--- src/rtl/regfile_sched_pkg.sv ---
// regfile_sched_pkg: shared types and helpers for the register-store scheduler.
//   state_t        : access sequencer states {ST_IDLE, ST_ACCESS, ST_DONE}
//   RF_ADDR_W      : default entry address width
//   RF_DATA_W      : default entry data width
//   RF_MAX_NREQ    : largest supported requester count
//   onehot_to_idx  : converts a one-hot vector (up to 8 bits) to its index
package regfile_sched_pkg;

    typedef enum logic [1:0] {
        ST_IDLE   = 2'd0,
        ST_ACCESS = 2'd1,
        ST_DONE   = 2'd2
    } state_t;

    localparam int RF_ADDR_W   = 2;
    localparam int RF_DATA_W   = 2;
    localparam int RF_MAX_NREQ = 8;

    // OR of the indices of all set bits; exact for a one-hot input, 0 for all-zero.
    function automatic logic [2:0] onehot_to_idx(input logic [7:0] oh);
        logic [2:0] idx;
        idx = 3'd0;
        for (int i = 0; i < RF_MAX_NREQ; i++) begin
            idx = idx | (oh[i] ? 3'(i) : 3'd0);
        end
        return idx;
    endfunction

endpackage

--- src/rtl/regfile_sched_rf_array.sv ---
// rf_array: 2**ADDR_W x DATA_W storage with one synchronous write port and one
// combinational read port. All entries clear synchronously on reset, and reset
// takes priority over a write on the same edge.
//   clk, reset : clock, synchronous active-high reset
//   i_we       : write enable
//   i_waddr    : write address
//   i_wdata    : write data
//   i_raddr    : read address
//   o_rdata    : read data (combinational from the storage registers)
module rf_array
    import regfile_sched_pkg::*;
#(
    parameter int ADDR_W = RF_ADDR_W,
    parameter int DATA_W = RF_DATA_W
) (
    input  logic              clk,
    input  logic              reset,
    input  logic              i_we,
    input  logic [ADDR_W-1:0] i_waddr,
    input  logic [DATA_W-1:0] i_wdata,
    input  logic [ADDR_W-1:0] i_raddr,
    output logic [DATA_W-1:0] o_rdata
);

    localparam int DEPTH = 2 ** ADDR_W;

    logic [DATA_W-1:0] r_mem [DEPTH];

    // Storage update: clear on reset, otherwise commit the write.
    always_ff @(posedge clk) begin
        if (reset) begin
            for (int i = 0; i < DEPTH; i++) begin
                r_mem[i] <= {DATA_W{1'b0}};
            end
        end else if (i_we) begin
            r_mem[i_waddr] <= i_wdata;
        end else begin
            r_mem[i_waddr] <= r_mem[i_waddr];
        end
    end

    assign o_rdata = r_mem[i_raddr];

endmodule

--- src/rtl/regfile_sched.sv ---
// regfile_sched: arbitrates read/write requests from NREQ requesters onto the
// shared register store and runs the IDLE -> ACCESS -> DONE sequence.
// Optional macro REGFILE_SCHED_RR_EN selects round-robin arbitration; when it
// is undefined the lowest-index requester wins and no pointer is built.
//   clk, reset : clock, synchronous active-high reset
//   req        : per-requester request, held until ack
//   we         : per-requester write (1) / read (0)
//   addr       : flattened addresses, requester i at [i*ADDR_W +: ADDR_W]
//   wdata      : flattened write data, requester i at [i*DATA_W +: DATA_W]
//   gnt        : registered one-hot grant (ACCESS and DONE)
//   ack        : registered one-cycle completion pulse (DONE)
//   rdata      : last read result, held until the next read completes
//   busy       : high whenever the sequencer is not idle
module regfile_sched
    import regfile_sched_pkg::*;
#(
    parameter int NREQ   = 4,
    parameter int ADDR_W = RF_ADDR_W,
    parameter int DATA_W = RF_DATA_W
) (
    input  logic                     clk,
    input  logic                     reset,
    input  logic [NREQ-1:0]          req,
    input  logic [NREQ-1:0]          we,
    input  logic [NREQ*ADDR_W-1:0]   addr,
    input  logic [NREQ*DATA_W-1:0]   wdata,
    output logic [NREQ-1:0]          gnt,
    output logic [NREQ-1:0]          ack,
    output logic [DATA_W-1:0]        rdata,
    output logic                     busy
);

    localparam int IDX_W = $clog2(NREQ);

    state_t              r_state;
    logic [NREQ-1:0]     r_gnt;
    logic [NREQ-1:0]     r_ack;
    logic [DATA_W-1:0]   r_rdata;
    logic                r_busy;
`ifdef REGFILE_SCHED_RR_EN
    logic [IDX_W-1:0]    r_ptr;
`endif

    logic                w_any;
    logic [IDX_W-1:0]    w_win_idx;
    logic [NREQ-1:0]     w_win_oh;
    logic [IDX_W-1:0]    w_widx;
    logic                w_mem_we;
    logic [ADDR_W-1:0]   w_acc_addr;
    logic [DATA_W-1:0]   w_acc_wdata;
    logic [DATA_W-1:0]   w_mem_rdata;

    // Winner search. Scanning from the far end down lets the nearest active
    // requester (relative to the start point) overwrite earlier candidates.
    always_comb begin
        w_any     = |req;
        w_win_idx = {IDX_W{1'b0}};
        for (int k = NREQ - 1; k >= 0; k--) begin
`ifdef REGFILE_SCHED_RR_EN
            w_win_idx = req[(int'(r_ptr) + k) % NREQ] ?
                        IDX_W'((int'(r_ptr) + k) % NREQ) : w_win_idx;
`else
            w_win_idx = req[k] ? IDX_W'(k) : w_win_idx;
`endif
        end
        w_win_oh            = {NREQ{1'b0}};
        w_win_oh[w_win_idx] = w_any;
    end

    // The grant register is the only record of the current winner.
    assign w_widx      = IDX_W'(onehot_to_idx(8'(r_gnt)));
    assign w_acc_addr  = addr[int'(w_widx)*ADDR_W +: ADDR_W];
    assign w_acc_wdata = wdata[int'(w_widx)*DATA_W +: DATA_W];
    assign w_mem_we    = (r_state == ST_ACCESS) && we[w_widx];

    rf_array #(
        .ADDR_W (ADDR_W),
        .DATA_W (DATA_W)
    ) u_rf_array (
        .clk     (clk),
        .reset   (reset),
        .i_we    (w_mem_we),
        .i_waddr (w_acc_addr),
        .i_wdata (w_acc_wdata),
        .i_raddr (w_acc_addr),
        .o_rdata (w_mem_rdata)
    );

    // Access sequencer with registered grant, ack, read data and busy.
    always_ff @(posedge clk) begin
        if (reset) begin
            r_state <= ST_IDLE;
            r_gnt   <= {NREQ{1'b0}};
            r_ack   <= {NREQ{1'b0}};
            r_rdata <= {DATA_W{1'b0}};
            r_busy  <= 1'b0;
`ifdef REGFILE_SCHED_RR_EN
            r_ptr   <= {IDX_W{1'b0}};
`endif
        end else begin
            case (r_state)
                ST_IDLE: begin
                    r_ack <= {NREQ{1'b0}};
                    if (w_any) begin
                        r_gnt   <= w_win_oh;
                        r_busy  <= 1'b1;
                        r_state <= ST_ACCESS;
                    end else begin
                        r_gnt   <= {NREQ{1'b0}};
                        r_busy  <= 1'b0;
                        r_state <= ST_IDLE;
                    end
                end
                ST_ACCESS: begin
                    // Ack is registered here so that it is visible during DONE.
                    r_ack   <= r_gnt;
                    r_state <= ST_DONE;
                    if (!we[w_widx]) begin
                        r_rdata <= w_mem_rdata;
                    end else begin
                        r_rdata <= r_rdata;
                    end
                end
                ST_DONE: begin
                    r_ack   <= {NREQ{1'b0}};
                    r_gnt   <= {NREQ{1'b0}};
                    r_busy  <= 1'b0;
                    r_state <= ST_IDLE;
`ifdef REGFILE_SCHED_RR_EN
                    r_ptr   <= (int'(w_widx) == NREQ - 1) ? {IDX_W{1'b0}} :
                               w_widx + IDX_W'(1);
`endif
                end
                default: begin
                    r_ack   <= {NREQ{1'b0}};
                    r_gnt   <= {NREQ{1'b0}};
                    r_busy  <= 1'b0;
                    r_state <= ST_IDLE;
                end
            endcase
        end
    end

    assign gnt   = r_gnt;
    assign ack   = r_ack;
    assign rdata = r_rdata;
    assign busy  = r_busy;

endmodule

--- config.mk ---
export PLATFORM = ihp-sg13g2
export DESIGN_NAME = regfile_sched
export DESIGN_NICKNAME = d
export VERILOG_FILES = /design/src/rtl/regfile_sched_pkg.sv /design/src/rtl/regfile_sched_rf_array.sv /design/src/rtl/regfile_sched.sv
export SDC_FILE = /design/constraint.sdc
export NUM_CORES = 1
export LEC_CHECK = 0
export BUFFER_PORTS_ARGS = -buffer_cell sg13g2_buf_4
export CAP_MARGIN = 20
export CORE_MARGIN = 22
export CORE_UTILIZATION = 40
export CTS_CLUSTER_DIAMETER = 80
export DETAILED_ROUTE_END_ITERATION = 6
export MAX_ROUTING_LAYER = Metal4
export PLACE_DENSITY_LB_ADDON = 0.2
export RECOVER_POWER = 100
export SYNTH_ARGS = -nofsm -noshare
export SYNTH_HDL_FRONTEND = slang
export SYNTH_SLANG_ARGS = --single-unit
--- constraint.sdc ---
create_clock -name clk -period 1.6 [get_ports clk]
set_clock_uncertainty 0.15 [all_clocks]
set_input_delay 0.16 -clock clk [delete_from_list [all_inputs] [get_ports clk]]
set_output_delay 0.16 -clock clk [all_outputs]
set_load 0.005 [all_outputs]
== Word-level counts from Yosys, hierarchy flattened ==
Memory sizes are Yosys's and may differ from the RTL's.
Cells that the tools add are included.
Cells by class
  magnitude comparators: 3
  eq/ne operators: 1
  shift-type cells: 2
  multiplexer cells: 29
  bitwise logic cells: 6
  reduce and logical (&&, ||, !) cells: 7
Operators with widths (number)
  $mux W2: 9
  $shiftx A8 B4 Y2: 2
  $mux W1: 14
  $pmux W4 S2: 1
  $lt A2 B3 Y1 const B: 2
  $and A4 B4 Y4: 1
  $mux W4: 1
  $pmux W2 S2: 1
  $reduce_or A2 Y1: 2
  $reduce_or A4 Y1: 1
  $bmux W1 S2: 1
  $demux W1 S2: 1
  $eq A2 B1 Y1 const B: 1
  $ge A2 B1 Y1 const B: 1
  $logic_and A1 B1 Y1: 2
  $logic_not A2 Y1: 1
  $not A1 Y1: 2
  $or A1 B2 Y2: 1
  $or A2 B2 Y2: 1
  $pmux W1 S2: 1
  $reduce_and A2 Y1: 1
  $or A1 B1 Y1: 1
Storage, ports and cells
  flip-flop bits (word level): 13
  bits in writable memories: 8
  output and inout port bits: 11
  logic and storage cells: 54
  memories: 1
Memory list
  u_rf_array.r_mem: depth 4, bits a word 2, rd ports 1, clocked after Yosys merged registers in 0, write ports 4, line regfile_sched_rf_array.sv:27  | logic [DATA_W-1:0] r_mem [DEPTH];

== Longest topological paths before layout ==
Gate-level depths: netlist (run 1).
  depth after elaboration: 12
  gate-level depth with buffers: 8
  mapped depth without buffers: 6

== By module ==
A second synthesis (run 1) with hierarchy kept.
Unflattened totals
  cell total of the unflattened synthesis: 114
  area, all modules: 2097.2 um^2
By module, submodules not included
  regfile_sched: times used 1, cells each 79, area an instance 1311.6 um^2
  rf_array: times used 1, cells each 35, area an instance 785.6 um^2

== Worst setup path after synthesis (run 1) ==
OpenSTA, ideal clock, no wires.
  path kind: register to register
  start: register r_gnt[1], in the netlist gnt[1]
  end: memory u_rf_array.r_mem[1][0] (netlist bit)
  library setup time: 0.127 ns
  arrival time: 1.184 ns
  required time: 1.323 ns
  slack: 0.139 ns
  stages on the path, launching flop included: 8
  path buffers: 1
  cells stage by stage: dfrbpq_1 -> buf_16 -> mux2_1 -> and2_1 -> a221oi_1 -> mux4_1 -> a22oi_1 -> o21ai_1
RTL lines
  start: declaration: line regfile_sched.sv:36  | logic [NREQ-1:0] r_gnt;
  start signal: assignment: line regfile_sched.sv:93  | r_gnt <= {NREQ{1'b0}};
  start signal: assignment: line regfile_sched.sv:105  | r_gnt <= w_win_oh;
  start signal: assignment: line regfile_sched.sv:109  | r_gnt <= {NREQ{1'b0}};
  end: declaration: line regfile_sched_rf_array.sv:27

==> results of run 1 <==
[logic make-up after synthesis]
logic type	count (synthesis)	synth area share, %
buf+inv	11	6.245
flops	21	47.85
other cells	1	0.3376
simple gates	48	19.66
mux	5	6.076
compound gates	41	19.82
[layer usage]
layer / track usage [%] / vias to the layer above / share of wire (%) / routed length, µm
Metal3: 6.796 / 33 / 41 / 1901
Metal2: 13.01 / 512 / 54 / 2513
Metal5: - / - / 0 / 0
Metal1: - / 603 / - / -
Metal4: 0.4844 / 0 / 5.2 / 243
[what timing repair did]
action	4_1_cts	5_1_grt
gates resized for setup	0	2
setup buffers	4	1
endpoints found under the setup margin	8	8
hold buffers	2	0
pin swaps	2	2
hold endpoints to repair	3	0
[report_power, final]
part | internal, mW | total [mW] | switching (mW)
Sequential | 0.738 | 0.747 | 0.00836
Combinational | 0.0891 | 0.164 | 0.0744
Clock | 0.121 | 0.240 | 0.119
Total | 0.948 | 1.15 | 0.202
[final cells by class]
cell class / instances / area, µm² / area share (%)
clock buffers: 5 / 72.58 / 2.462
clock inverters: 3 / 16.33 / 0.5538
inverters: 6 / 32.66 / 1.108
multi-input cells: 94 / 979.8 / 33.23
flip-flops and latches: 21 / 1032 / 35.02
tie cells: 21 / 152.4 / 5.169
repair buffers: 53 / 662.3 / 22.46
[cells in the final DEF, fill, tap and decap left out]
cell and instances:
and2_1 10, nand3_1 3, a221oi_1 5, nand4_1 1, a22oi_1 5, dfrbpq_2 2, buf_2 3, dlygate4sd2_1 10
a21oi_1 14, o21ai_1 12, a21o_1 5, buf_4 30, mux4_1 2, nor2b_1 5, nor2_2 2, or2_1 1
nor2_1 7, dfrbpq_1 19, tiehi 21, nor4_1 1, mux2_1 3, nor3_1 1, dlygate4sd3_1 2, buf_1 13
nand2_1 10, inv_1 9, nand3b_1 3, nand2b_1 4
[flip-flops by register name (all words and copies together) (netlist names)]
name and count:
rdata 2, ack 4, gnt 4, u_rf_array.r_mem 8
busy 1, r_state 2
[path summary, 6_finish.rpt]
path                                               end  slack [ns]  cells past startpoint
hold / removal                     gnt[3]$_SDFFE_PP0N_        0.01                      3
hold reg to reg                      ack[0]$_SDFF_PP0_        0.13                      1
setup reg to reg  u_rf_array.r_mem[2][0]$_SDFFCE_PN0P_        0.08                      9
setup / recovery  u_rf_array.r_mem[2][0]$_SDFFCE_PN0P_        0.08                      9
[per-stage QoR]
stage | hold WS [ns] | setup TNS (ns) | std cells
2_1_floorplan | 0.1088 | 0 | 147
3_3_place_gp | 0.1215 | 0 | 188
3_5_place_dp | 0.1320 | -0.2724 | 188
4_1_cts | 0.01143 | 0 | 202
5_1_grt | 0.01164 | 0 | 203
6_report | 0.01061 | 0 | 203
[tightest hold or removal path, cell delays in order]
cell	delay, ns
buf_4	0.06
nand4_1	0.04
nand2b_1	0.05
==> impl_metrics.json, run 1 <==
{
  "drv_fanout": 0,
  "seq_area_frac_synth_pct": 47.85,
  "status": "completed",
  "antenna_left": 0,
  "yosys.cell_types.count": 26,
  "hold_viol": 0,
  "ir_drop_mv": 2.284,
  "tightest_slew_ns": 0.3172,
  "io_pins": 37,
  "cpPeakStageDelay_ns": 0.23,
  "min_period_over_period_pct": 95.13,
  "synth_commonest_cells": "dfrbpq_1 (21), a21oi_1 (14), o21ai_1 (12)",
  "ys_warn_count": 1,
  "cts_sinks": 21,
  "cts_buffers": 5,
  "critical_path_arrival_ns": 1.44,
  "grt_pass1_vias": 1166,
  "cp_slowest_cell": "dfrbpq_2",
  "dp_hpwl_um": 3990,
  "p_total_mw": 1.151,
  "utilization_pct": 56.27,
  "htreeDepth": 2,
  "netlist_area_mm2": 0.002150,
  "hp-start": "req[3]",
  "p_leak_nw": 157.2,
  "grt_pass1_wl_um": 7264,
  "firstDrtPassIters": 4,
  "setup_viol": 0,
  "diodes": 0,
  "fin_crit_ns": 1.522,
  "synth_top_area_share_pct": 47.85,
  "portBuffers": 36,
  "vias_per_cell": 5.655,
  "post_drt_wl_per_cell_um": 22.95,
  "fin_ws_ns": 0.07791,
  "taps": 0,
  "grt_max_degree": 9,
  "critPathTopFamily": "compound AO/OA/AOI/OAI gates",
  "max_freq_mhz": 657.0,
  "drcViolationCount": 0,
  "post-place-ws_ns": -0.04974,
  "grt-ovfl-total": 0,
  "synth_top_flop_cell": "dfrbpq_1",
  "cp_max_fo": 6,
  "avgSynthCellArea_um2": 16.93,
  "die_y_um": 117.3,
  "synth_most_common_cell": "dfrbpq_1",
  "die_x_um": 117.3,
  "crit_path_start_kind": "flop",
  "grt.total_usage_pct": 6.767,
  "fill_cells": 307,
  "drt-initial-drc-count": 75,
  "crit_required_ns": 1.52,
  "syn_to_final_growth_pct": 37.13,
  "relSlewSlack_pct": 87.35,
  "synth-seq-cells": 21,
  "vias": 1148,
  "routed_wirelength_um": 4658,
  "synth_area_leaders": "dfrbpq_1 (48%), a21oi_1 (5.9%), o21ai_1 (5.1%)",
  "power_density_mw_per_mm2": 390.2,
  "cts_root_buf": "buf_4",
  "critPathBufInv": 3,
  "nNetsFinal": 228,
  "core_area_mm2": 0.005240,
  "antenna_found_initial": 0,
  "hold_class": "in -> reg",
  "drv_slew": 0,
  "row_count": 19,
  "place.gp.congestion": 0.6784,
  "critical_path_class": "reg -> reg",
  "die-area_mm2": 0.01376,
  "drive_gt1_share_pct": 18.23,
  "maxCapViolations": 0,
  "clock_path_buffers": 2,
  "synth_top_cell_by_area": "dfrbpq_1",
  "crit_chain": "nor2_2, buf_1, a21o_1, a221oi_1, buf_2, mux4_1, a22oi_1, buf_1, o21ai_1",
  "cts_tree": "done",
  "crit_path_start": "gnt[1]$_SDFFE_PP0N_",
  "clk_latency_ns": 0.19,
  "path_common_cell": "buf_1",
  "r2r-start": "gnt[1]$_SDFFE_PP0N_",
  "rsz0062_at_grt": "false",
  "clk_pin_slew_ns": 0.04,
  "synthCells": 127,
  "fin_area_mm2": 0.002948,
  "worstSetupEndpointType": "flop",
  "dpl_cell_area_mm2": 0.002789,
  "start_util_pct": 41.03
}
No activity file was read; power rests on OpenSTA's default activity.
==> run 2, diff against run 1 <==
- CAP_MARGIN: 20 -> 30
- CORE_MARGIN: 22 -> 35
==> run 2 against run 1 <==
Combinational power about the same; clock power is 2% higher; worst setup slack lost 0.020 ns; non-clock buffer count is 1 higher; die area increased by 49%; core utilization is 3.3 points higher; largest cell class unchanged; global-route usage decreased by 1.9 points; sequential cell count did not move; register-to-register slack worse by 0.02 ns; sequential power about the same.
==> impl_metrics.json, run 2 (synthesis gave the netlist of run 1 again) <==
{
  "status": "completed",
  "multiInputGateArea_um2": 979.8,
  "mostFrequentLayoutCells": "buf_4 (29), dfrbpq_1 (21), tiehi (21)",
  "fin_crit_ns": 1.542,
  "max_freq_mhz": 648.4,
  "min_period_over_period_pct": 96.39,
  "place.gp.congestion": 0.6593,
  "crit_required_ns": 1.51,
  "clk_pin_slew_ns": 0.04,
  "drv_slew": 0,
  "firstDrtPassIters": 4,
  "grt.total_usage_pct": 4.863,
  "relSlewSlack_pct": 88.39,
  "post_drt_wl_per_cell_um": 26.14,
  "syn_to_final_growth_pct": 37.64,
  "cts_sinks": 21,
  "largest_register_ff_count": 8,
  "die_y_um": 143.3,
  "die-area_mm2": 0.02054,
  "cts_buffers": 5,
  "hold_slack_ns": 0.04992,
  "crit_path_start_kind": "flop",
  "cp_max_fo": 6,
  "seq_area_mm2": 0.001029,
  "hold_class": "in -> reg",
  "wl_metal4_um": 178,
  "grt_pass1_vias": 1157,
  "wl_metal3_um": 2341,
  "switchingPower_mw": 0.2087,
  "worstSetupEndpointType": "flop",
  "clock_path_buffers": 2,
  "grt_pass1_wl_um": 7696,
  "fill_cells": 273,
  "hold_viol": 0,
  "nNetsFinal": 229,
  "die_x_um": 143.3,
  "antenna_found_initial": 0,
  "drcViolationCount": 0,
  "antenna_left": 0,
  "grt_max_degree": 9,
  "largest-register": "u_rf_array.r_mem",
  "p_leak_nw": 141.3,
  "final_common_cell": "buf_4",
  "dp_hpwl_um": 4518,
  "metal2_length_um": 2813,
  "core_area_mm2": 0.004964,
  "portBuffers": 36,
  "maxCapViolations": 0,
  "ir_drop_mv": 4.903,
  "crit_path_start": "gnt[1]$_SDFFE_PP0N_",
  "taps": 0,
  "grt-ovfl-total": 0,
  "cts_resized": 0,
  "row_count": 18,
  "pwr-share-clk_pct": 21.2,
  "internal-power_mw": 0.9485,
  "cts_root_buf": "buf_4",
  "pwr-share-comb_pct": 14.3,
  "diodes": 0,
  "io_pins": 37,
  "drv_fanout": 0,
  "setup_viol": 0,
  "critical_path_arrival_ns": 1.46,
  "drive_gt1_share_pct": 16.18,
  "critical_path_class": "reg -> reg",
  "htreeDepth": 2,
  "routed_wirelength_um": 5333,
  "vias": 1131,
  "swShare_pct": 18.03,
  "setup_tns_ns": 0,
  "cts_tree": "done",
  "seqPwrFrac_pct": 64.5,
  "start_util_pct": 43.31,
  "power_density_mw_per_mm2": 391.1,
  "drt-initial-drc-count": 48,
  "rsz0062_at_grt": "false",
  "vias_per_cell": 5.544,
  "hp-start": "req[1]",
  "clk_latency_ns": 0.19,
  "tightest_slew_ns": 0.2911,
  "r2r-start": "gnt[1]$_SDFFE_PP0N_"
}
[run 2: stage by stage]
stage	instances	setup slack (ns)	util, %	area [µm²]	total power [mW]
2_1_floorplan	147	0.1393	-	2295	0.8472
3_3_place_gp	189	0.04805	56.32	2796	0.9104
3_5_place_dp	189	-0.009398	56.32	2796	0.9146
4_1_cts	202	0.009305	59.43	2950	1.165
5_1_grt	204	0.009844	59.61	2959	1.196
6_report	204	0.05772	59.61	2959	1.157
[run 2: final cells by class]
cell class	count	area share [%]
inverter	6	1.104
sequential	21	34.76
clock buffer	5	2.452
tie	21	5.150
clock inverter	3	0.5518
timing repair buffer	54	22.87
multi-input combinational	94	33.11
[run 2: final timing paths]
kind	endpoint	slack (ns)	cells past startpoint
setup reg to reg	u_rf_array.r_mem[3][0]$_DFFE_PP_	0.06	8
setup / recovery	u_rf_array.r_mem[3][0]$_DFFE_PP_	0.06	8
hold / removal	gnt[2]$_SDFFE_PP0N_	0.05	4
hold reg to reg	ack[0]$_SDFF_PP0_	0.14	1
[run 2: critical path, cell delays in order, from the launching register on]
cell	delay (ns)
dfrbpq_1	0.25
nor2_2	0.07
buf_1	0.11
a21o_1	0.13
a221oi_1	0.13
buf_2	0.12
mux4_1	0.14
a22oi_1	0.19
a21oi_1	0.11
[run 2: power by group through the flow]
stage	combinational, mW	sequential [mW]	clock [mW]
2_1_floorplan	0.0937	0.753	0
3_3_place_gp	0.155	0.755	0
3_5_place_dp	0.159	0.756	0
4_1_cts	0.166	0.747	0.253
5_1_grt	0.181	0.747	0.268
6_report	0.166	0.746	0.245
[run 2: repair_timing]
item,in CTS,in global routing
endpoints found under the hold margin,3,0
hold buffers,3,0
setup endpoints to repair,6,8
pin swaps,1,2
setup buffers,2,2
[run 2: layer usage]
| metal | track usage [%] | up-vias | share of wire (%) |
|---|---|---|---|
| Metal3 | 5.786 | 30 | 44 |
| Metal1 | - | 601 | - |
| Metal2 | 8.426 | 500 | 53 |
| Metal5 | - | - | 0 |
| Metal4 | 0.1330 | 0 | 3.3 |
